File: config.mk
export PLATFORM = asap7
export DESIGN_NAME = div_issue_ctrl
export DESIGN_NICKNAME = d
export VERILOG_FILES = /design/src/rtl/div_issue_ctrl.sv
export SDC_FILE = /design/constraint.sdc
export NUM_CORES = 1
export LEC_CHECK = 0
export ABC_AREA = 1
export ABC_CLOCK_PERIOD_IN_PS = 535
export BUFFER_PORTS_ARGS = -buffer_cell BUFx2_ASAP7_75t_R
export CAP_MARGIN = 40
export CORE_ASPECT_RATIO = 1.5
export CORE_MARGIN = 0.5
export CORE_UTILIZATION = 65
export CORNER = BC
export CTS_BUF_LIST = BUFx4_ASAP7_75t_R BUFx8_ASAP7_75t_R
export DETAILED_ROUTE_END_ITERATION = 10
export GPL_TIMING_DRIVEN = 0
export PLACE_DENSITY = 0.88
export SLEW_MARGIN = 0
export SYNTH_ARGS = -nofsm -noshare
export SYNTH_HDL_FRONTEND = slang
export SYNTH_SLANG_ARGS = --single-unit
File: constraint.sdc
# times in ps, capacitances in fF
create_clock -name clk -period 535 [get_ports clk]
set_clock_uncertainty 15 [all_clocks]
set_input_delay 26.75 -clock clk [delete_from_list [all_inputs] [get_ports clk]]
set_output_delay 26.75 -clock clk [all_outputs]
set_load 1 [all_outputs]
File: src/rtl/div_issue_ctrl.sv
// Issue front-end for the iterative divider: in-order uop queue, local resolution
// of divide-by-zero / signed overflow, and writeback arbitration with flush squash.
module div_issue_ctrl #(
  parameter int DEPTH          = 4,
  parameter int LG_DEPTH       = 2,
  parameter int M_WIDTH        = 64,
  parameter int LG_ROB_ENTRIES = 6,
  parameter int LG_PRF_ENTRIES = 7
) (
  input  logic                      clk,
  input  logic                      reset,
  input  logic                      flush,
  input  logic                      wb_slot_used,
  input  logic                      uop_valid,
  output logic                      uop_ready,
  input  logic [M_WIDTH-1:0]        uop_srcA,
  input  logic [M_WIDTH-1:0]        uop_srcB,
  input  logic [LG_ROB_ENTRIES-1:0] uop_rob_ptr,
  input  logic [LG_PRF_ENTRIES-1:0] uop_prf_ptr,
  input  logic                      uop_signed,
  input  logic                      uop_rem,
  input  logic                      uop_w,
  output logic                      div_start,
  output logic [M_WIDTH-1:0]        div_inA,
  output logic [M_WIDTH-1:0]        div_inB,
  output logic [LG_ROB_ENTRIES-1:0] div_rob_ptr,
  output logic [LG_PRF_ENTRIES-1:0] div_prf_ptr,
  output logic                      div_signed,
  output logic                      div_rem,
  output logic                      div_w,
  output logic                      div_wb_slot_used,
  input  logic                      div_complete,
  input  logic [M_WIDTH-1:0]        div_y,
  input  logic [LG_ROB_ENTRIES-1:0] div_rob_ptr_out,
  input  logic [LG_PRF_ENTRIES-1:0] div_prf_ptr_out,
  output logic                      wb_valid,
  output logic [M_WIDTH-1:0]        wb_data,
  output logic [LG_ROB_ENTRIES-1:0] wb_rob_ptr,
  output logic [LG_PRF_ENTRIES-1:0] wb_prf_ptr,
  output logic                      busy
);

  localparam logic [LG_DEPTH:0]  PTR_ONE = 1;
  localparam logic [M_WIDTH-1:0] MIN_NEG = {1'b1, {(M_WIDTH-1){1'b0}}};

  logic [M_WIDTH-1:0]        q_srcA [DEPTH];
  logic [M_WIDTH-1:0]        q_srcB [DEPTH];
  logic [LG_ROB_ENTRIES-1:0] q_rob  [DEPTH];
  logic [LG_PRF_ENTRIES-1:0] q_prf  [DEPTH];
  logic                      q_signed [DEPTH];
  logic                      q_rem    [DEPTH];
  logic                      q_w      [DEPTH];

  logic [LG_DEPTH:0]   wptr, rptr;
  logic [LG_DEPTH-1:0] widx, ridx;
  logic                full, empty, enq, pop;

  logic                      inflight, squash;
  logic                      bypass_valid;
  logic [M_WIDTH-1:0]        byp_data;
  logic [LG_ROB_ENTRIES-1:0] byp_rob;
  logic [LG_PRF_ENTRIES-1:0] byp_prf;

  logic [M_WIDTH-1:0]        h_srcA, h_srcB, a_ext, byp_next;
  logic [LG_ROB_ENTRIES-1:0] h_rob;
  logic [LG_PRF_ENTRIES-1:0] h_prf;
  logic                      h_signed, h_rem, h_w, h_zero, h_ovf, h_special;
  logic                      launch_div, launch_byp, byp_drain, div_wb;

  assign widx  = wptr[LG_DEPTH-1:0];
  assign ridx  = rptr[LG_DEPTH-1:0];
  assign empty = (wptr == rptr);
  assign full  = (wptr[LG_DEPTH] != rptr[LG_DEPTH]) && (widx == ridx);
  assign uop_ready = !full;
  assign enq = uop_valid && !full && !flush;

  assign h_srcA   = q_srcA[ridx];
  assign h_srcB   = q_srcB[ridx];
  assign h_rob    = q_rob[ridx];
  assign h_prf    = q_prf[ridx];
  assign h_signed = q_signed[ridx];
  assign h_rem    = q_rem[ridx];
  assign h_w      = q_w[ridx];

  assign h_zero = h_w ? (h_srcB[31:0] == 32'h0) : (h_srcB == '0);
  assign h_ovf  = h_signed && (h_w ? (h_srcA[31:0] == 32'h8000_0000 && h_srcB[31:0] == 32'hFFFF_FFFF)
                                   : (h_srcA == MIN_NEG && h_srcB == '1));
  assign h_special = h_zero || h_ovf;

  // Zero-divisor cases win over overflow; W results sign-extend from bit 31.
  always_comb begin
    a_ext = h_w ? {{(M_WIDTH-32){h_srcA[31]}}, h_srcA[31:0]} : h_srcA;
    if (h_zero) byp_next = h_rem ? a_ext : '1;
    else        byp_next = h_rem ? '0 : a_ext;
  end

  assign launch_div = !empty && !h_special && !inflight && !flush;
  assign launch_byp = !empty && h_special && !bypass_valid && !flush;
  assign pop        = launch_div || launch_byp;

  assign div_start   = launch_div;
  assign div_inA     = empty ? '0 : h_srcA;
  assign div_inB     = empty ? '0 : h_srcB;
  assign div_rob_ptr = empty ? '0 : h_rob;
  assign div_prf_ptr = empty ? '0 : h_prf;
  assign div_signed  = !empty && h_signed;
  assign div_rem     = !empty && h_rem;
  assign div_w       = !empty && h_w;

  // Holding the divider off while the bypass is pending keeps the two sources exclusive.
  assign div_wb_slot_used = wb_slot_used || bypass_valid;
  assign byp_drain = bypass_valid && !wb_slot_used && !div_complete && !flush;
  assign div_wb    = div_complete && !squash && !flush;

  assign wb_valid   = byp_drain || div_wb;
  assign wb_data    = byp_drain ? byp_data : (div_wb ? div_y : '0);
  assign wb_rob_ptr = byp_drain ? byp_rob  : (div_wb ? div_rob_ptr_out : '0);
  assign wb_prf_ptr = byp_drain ? byp_prf  : (div_wb ? div_prf_ptr_out : '0);
  assign busy = !empty || inflight || bypass_valid;

  always_ff @(posedge clk) begin
    if (enq) begin
      q_srcA[widx]   <= uop_srcA;
      q_srcB[widx]   <= uop_srcB;
      q_rob[widx]    <= uop_rob_ptr;
      q_prf[widx]    <= uop_prf_ptr;
      q_signed[widx] <= uop_signed;
      q_rem[widx]    <= uop_rem;
      q_w[widx]      <= uop_w;
    end
  end

  always_ff @(posedge clk or negedge reset) begin
    if (!reset) begin
      wptr         <= '0;
      rptr         <= '0;
      bypass_valid <= 1'b0;
      byp_data     <= '0;
      byp_rob      <= '0;
      byp_prf      <= '0;
    end else if (flush) begin
      wptr         <= '0;
      rptr         <= '0;
      bypass_valid <= 1'b0;
    end else begin
      if (enq) wptr <= wptr + PTR_ONE;
      if (pop) rptr <= rptr + PTR_ONE;
      if (launch_byp) begin
        bypass_valid <= 1'b1;
        byp_data     <= byp_next;
        byp_rob      <= h_rob;
        byp_prf      <= h_prf;
      end else if (byp_drain) begin
        bypass_valid <= 1'b0;
      end
    end
  end

  // A flushed in-flight op stays tracked until the divider finishes it.
  always_ff @(posedge clk or negedge reset) begin
    if (!reset) begin
      inflight <= 1'b0;
      squash   <= 1'b0;
    end else if (div_complete) begin
      inflight <= 1'b0;
      squash   <= 1'b0;
    end else if (launch_div) begin
      inflight <= 1'b1;
    end else if (flush && inflight) begin
      squash <= 1'b1;
    end
  end

endmodule

==> impl_metrics.json, run 1 <==
{
  "status": "finished, final reports clean",
  "synth-main-ff-cell": "DFFHQNx1",
  "diodes": 0,
  "drive_gt1_share_pct": 34.5,
  "tightest_slew_ps": 74.4,
  "cp.arrival_ps": 432,
  "yosys.cell_types.count": 37,
  "synth_top_area_cell": "DFFHQNx1",
  "hold_viol_final": 0,
  "synth_top_area_share_pct": 30.9,
  "synth_area_per_cell_um2": 0.118,
  "syn_inst": 4599,
  "most-common-layout-cells": "BUFx2 (1297), NOR2x1 (984), NAND2x1 (646)",
  "ys_seq_area_share_pct": 36.9,
  "hold_start": "uop_srcB[29]",
  "via_per_inst": 7.57,
  "overflow": 0,
  "final_net_count": 6090,
  "gp_congestion": 0.658,
  "slew_headroom_pct": 76.7,
  "hpwl_um": 12300,
  "fin_cells": 6174,
  "crit_type": "reg -> out",
  "finalCritPeriodShare_pct": 88.5,
  "fillers": 3881,
  "highest_layer": "M7",
  "core_area_um2": 826,
  "yosys-top-cells-area": "DFFHQNx1 (31%), NOR2x1 (16%), NAND2x1 (10%)",
  "dieArea_um2": 896,
  "detail-route-antenna-nets": 0,
  "grt_max_degree": 41,
  "drc": 0,
  "die_h_um": 36.4,
  "finalPower_mw": 11.1,
  "wirelength_um": 17100,
  "cts-root-buf": "BUFx8",
  "clock.fmax_ghz": 2.11,
  "cts.htree.levels": 3,
  "clk_pin_slew_ps": 13,
  "slew_violations": 0,
  "cts_resized": 0,
  "cts_buffers": 71,
  "area_delta_synth_final_pct": 20.6,
  "rows": 130,
  "final_cell_area_um2": 655,
  "start_util_pct": 65.7,
  "tns_ps": 0,
  "final_common_cell": "BUFx2",
  "m3_length_um": 8820,
  "clock-sinks": 662,
  "cap_viol_max_count": 0,
  "endpoint_kind": "output pin",
  "power.leakage_nw": 401,
  "finalCriticalPeriod_ps": 473,
  "clk_latency_ps": 73,
  "async_flop_share_pct": 13.0,
  "wl_per_cell_um": 2.76,
  "ctsLongestPathBuffers": 3,
  "rr_startpoint": "rptr[0]",
  "drt-pass1-iter-count": 4,
  "ys_warn_count": 1,
  "irDropWorstVdd_uv": 6540,
  "holdWs_ps": 3.63,
  "wl_m4_um": 2650,
  "num_vias": 46720,
  "grtUsageTotal_pct": 22.5,
  "critPathMaxFanout": 10,
  "crit_path_start": "rptr[0]",
  "cts_tree": "done",
  "dr.first_iter.drc_count": 812,
  "synth_seq_cells": 662,
  "cp_data_required_time_ps": 493,
  "start_kind": "flip-flop",
  "portBuffers": 451,
  "grt_pass1_vias": 42404,
  "grt_pass1_wl_um": 24500,
  "rsz0062_at_grt": "no",
  "die_w_um": 24.6,
  "setup_viol": 0,
  "synth_area_um2": 543,
  "dpl_cell_area_um2": 588,
  "wl_m2_um": 4570,
  "hp-class": "in -> reg",
  "ios": 453,
  "power.density_nw_per_um2": 17000,
  "dp.cells": 5397
}
## report_power, final
part / internal, mW / switching (mW) / total, mW
clock: 0.896 / 0.689 / 1.58
combinational: 2.58 / 3.53 / 6.11
sequential: 3.02 / 0.432 / 3.45
total: 6.50 / 4.65 / 11.1
## flip-flops by register name, indices dropped and copies added, names as in the netlist
register      flops
q_rob            24
q_signed          4
inflight          1
wptr              3
byp_data         64
q_rem             4
byp_prf           7
rptr              3
q_srcA          256
q_w               4
byp_rob           6
q_srcB          256
bypass_valid      1
q_prf            28
squash            1
## cell usage after synthesis (3+ instances only)
| master | n |
|---|---|
| OAI22x1 | 18 |
| OAI21x1 | 237 |
| BUFx12f | 5 |
| BUFx6f | 29 |
| AOI22x1 | 38 |
| DFFHQNx1 | 576 |
| NAND2x1 | 646 |
| INVx1 | 611 |
| OR4x1 | 3 |
| DFFASRHQNx1 | 86 |
| NOR2x1 | 984 |
| AOI21x1 | 73 |
| NOR3x1 | 8 |
| AO221x1 | 15 |
| AND3x1 | 5 |
| BUFx3 | 55 |
| AOI211x1 | 3 |
| BUFx2 | 193 |
| NOR2x2 | 4 |
| BUFx4f | 23 |
| AO21x2 | 40 |
| AND2x2 | 90 |
| MAJx2 | 32 |
| OA21x2 | 332 |
| NAND3x1 | 10 |
| AO21x1 | 391 |
| AO32x1 | 78 |
## final cells by class
type	instances	area (um^2)	share of cell area (%)
flip-flops and latches	662	201	30.6
clock buffers	116	18.8	2.87
plain buffers	308	27.4	4.19
inverters	614	27.0	4.12
multi-input cells	3014	288	44.0
repair buffers	1106	81.1	12.4
tie cells	86	3.76	0.574
well taps	260	7.58	1.16
clock inverters	8	0.539	0.0824
## through the flow
step,worst slack (ps),util (%)
final,61.6,79.3
after global routing,48.0,79.3
after CTS,65.6,79.3
after detailed placement,107,71.2
after global placement,106,71.1
after floorplan,187,-
## repair_timing
action                                  in CTS  in global routing
endpoints found under the setup margin       0                  0
hold endpoints to repair                   670                  0
hold buffers                               653                  0
setup buffers                                0                  0
## critical path: stages, from the launching register on
cell and delay [ps]:
DFFASRHQNx1 46, BUFx6f 20, INVx5 10, BUFx6f 19, BUFx6f 20, BUFx6f 24, AOI21x1 13, NOR2x1 21
NAND2x1 15, NOR2x1 10, NAND2x1 10, NOR2x1 12, NAND2x1 19, NOR2x2 25, AOI21x1 33, NAND2x1 15
INVx1 9, BUFx2 15
## logic make-up after synthesis
logic type               count (synthesis)  share of synthesized area [%]
other                                    1                        0.00805
XOR/XNOR                                 3                         0.0886
adder cells (fa/ha/maj)                 32                          0.773
AND/OR/NAND/NOR                       1752                           28.5
flip-flops                             662                           36.9
buffers and inverters                  922                           10.0
AO/OA/AOI/OAI                         1227                           23.7
## metal layers
| layer | GRT usage [%] | vias up |
|---|---|---|
| M1 | - | 16900 |
| M2 | 43.0 | 24439 |
| M3 | 50.4 | 4665 |
| M4 | 6.97 | 694 |
| M5 | 8.67 | 18 |
| M6 | 0 | 4 |
| M7 | 0.106 | - |
## final timing paths
check                                      to  slack, ps  cells past startpoint
worst max-delay path                div_start         62                     17
worst min-delay path            q_srcB[0][29]          4                      6
worst max register to register        rptr[0]         86                     20
worst min register to register  q_srcA[0][42]         30                      2
max in group asynchronous          byp_rob[2]        423                      8
min in group asynchronous        byp_data[46]          9                      7
Power figures use the tool's default switching activity.
==> run 2: changes to the inputs <==
Settings changed: CORE_UTILIZATION 65 to 25, PLACE_DENSITY 0.88 to unset.
==> run 2 against run 1 <==
Compared with the run above:
- critical path depth shrank 2
- fmax fell by 5.5%
- utilization fell by 48 points
- global-route usage down 12 points
- first-iteration DRC count fell by 19%
- register-to-register slack worse by 21 ps
- combinational power up 2%
- die area rose to 2.5 times the previous value
- setup slack worse by 28 ps
- largest power group unchanged
- largest cell class unchanged
- final area up 3.6%
==> impl_metrics.json, run 2 (synthesized netlist as in run 1, its figures left out) <==
{
  "status": "finished, final reports clean",
  "irDropWorstVdd_uv": 5300,
  "rsz0062_at_grt": "no",
  "grt_pass1_vias": 41337,
  "most-common-layout-cells": "BUFx2 (1483), NOR2x1 (984), NAND2x1 (646)",
  "cts_buffers": 81,
  "die_h_um": 58.1,
  "gp_congestion": 0.594,
  "critPathMaxFanout": 10,
  "wirelength_um": 20000,
  "cp.arrival_ps": 459,
  "drt-pass1-iter-count": 4,
  "p_clk_share_pct": 15.0,
  "grt_pass1_wl_um": 27500,
  "cap_viol_max_count": 0,
  "drive_gt1_share_pct": 36.7,
  "slew_violations": 0,
  "final_common_cell": "BUFx2",
  "cp_data_required_time_ps": 493,
  "clock-sinks": 662,
  "power.density_nw_per_um2": 16800,
  "slew_headroom_pct": 68.2,
  "via_per_inst": 7.00,
  "rows": 211,
  "final_net_count": 6286,
  "finalCriticalPeriod_ps": 501,
  "start_util_pct": 25.1,
  "pre_cts_ws_ps": 83.4,
  "dpl_cell_area_um2": 596,
  "reg_top3": "q_srcA x256, q_srcB x256, byp_data x64",
  "grt_max_degree": 42,
  "area_delta_synth_final_pct": 24.9,
  "switching_share_pct": 41.9,
  "clock.fmax_ghz": 2.00,
  "ctsLongestPathBuffers": 3,
  "tns_ps": 0,
  "dp.cells": 5665,
  "hpwl_um": 15400,
  "start_kind": "flip-flop",
  "power.leakage_nw": 412,
  "dr.first_iter.drc_count": 655,
  "combinationalPowerShare_pct": 54.8,
  "hp-class": "in -> reg",
  "die_w_um": 39.1,
  "grtUsageTotal_pct": 10.3,
  "drc": 0,
  "endpoint_kind": "output pin",
  "crit_type": "reg -> out",
  "layout_setup_ws_ps": 33.9,
  "finalCritPeriodShare_pct": 93.7,
  "cts_tree": "done",
  "core_area_um2": 2170,
  "cts_resized": 0,
  "clk_pin_slew_ps": 12,
  "hold_viol_final": 0,
  "cts-root-buf": "BUFx8",
  "ios": 453,
  "detail-route-antenna-nets": 0,
  "cts_setup_buffers": 0,
  "sequentialPowerShare_pct": 30.2,
  "setup_viol": 0,
  "intPower_mw": 6.61,
  "final_util_pct": 31.3,
  "diodes": 0,
  "tightest_slew_ps": 102,
  "num_vias": 46505,
  "overflow": 0,
  "wl_per_cell_um": 3.01,
  "p_sw_mw": 4.77,
  "dieArea_um2": 2270,
  "cts.htree.levels": 3,
  "fillers": 10505,
  "clk_latency_ps": 77,
  "final_cell_area_um2": 678,
  "fin_cells": 6648,
  "portBuffers": 451
}
[run 2: repair_timing]
action | CTS | global route
hold endpoints to repair | 671 | 0
hold buffers | 839 | 0
endpoints found under the setup margin | 0 | 0
[run 2: layout make-up]
type,instances,area [um^2],area share [%]
Buffer,308,27.4,4.04
Inverter,614,27.0,3.98
Tap cell,528,15.4,2.27
Clock buffer,132,20.7,3.05
Clock inverter,12,0.773,0.114
Multi-Input combinational cell,3014,288,42.5
Sequential cell,662,201,29.6
Tie cell,86,3.76,0.554
Timing Repair Buffer,1292,94.7,14.0
[run 2: per-stage QoR]
step	power, mW	hold WS, ps
after floorplan	8.05	-5.15
after global routing	11.7	5.04
after global placement	9.43	24.5
after CTS	11.4	0.0472
final	11.4	11.2
after detailed placement	9.46	20.6
[run 2: path summary, 6_finish.rpt]
kind / start / endpoint / slack [ps] / cells past startpoint
setup / recovery: rptr[0] / div_start / 34 / 15
hold / removal: uop_rob_ptr[1] / q_rob[3][1] / 11 / 7
setup reg to reg: rptr[0] / byp_data[42] / 65 / 17
hold reg to reg: q_srcB[1][22] / q_srcB[1][22] / 29 / 2
max in group asynchronous: reset / byp_rob[4] / 421 / 9
min in group asynchronous: reset / byp_data[37] / 16 / 8
[run 2: worst max-delay path, stage by stage (launching register included)]
cell and delay (ps):
DFFASRHQNx1 52, BUFx6f 22, BUFx2 33, BUFx3 35, OAI21x1 12, NAND2x1 23, NOR2x1 10, AND2x2 16
NAND2x1 8, NOR2x1 10, NAND2x1 22, NOR2x2 29, AOI21x1 35, NAND2x1 15, INVx1 8, BUFx2 16
[run 2: power by group through the flow]
stage / Sequential (mW) / Combinational (mW) / Clock [mW]
after floorplan: 3.46 / 4.59 / 0
after global placement: 3.49 / 5.94 / 0
after detailed placement: 3.49 / 5.96 / 0
after CTS: 3.44 / 6.22 / 1.70
after global routing: 3.47 / 6.48 / 1.77
final: 3.44 / 6.24 / 1.71
[run 2: layer usage]
metal	part of all wire (%)	wire length, um	vias to the layer above	track usage [%]
M1	-	-	17302	-
M2	37	7320	25727	23.0
M4	11	2220	343	3.04
M5	2.6	525	14	2.04
M6	0.020	4	9	0.0137
M3	50	9920	3110	21.9
M7	0.10	20	-	0.0876
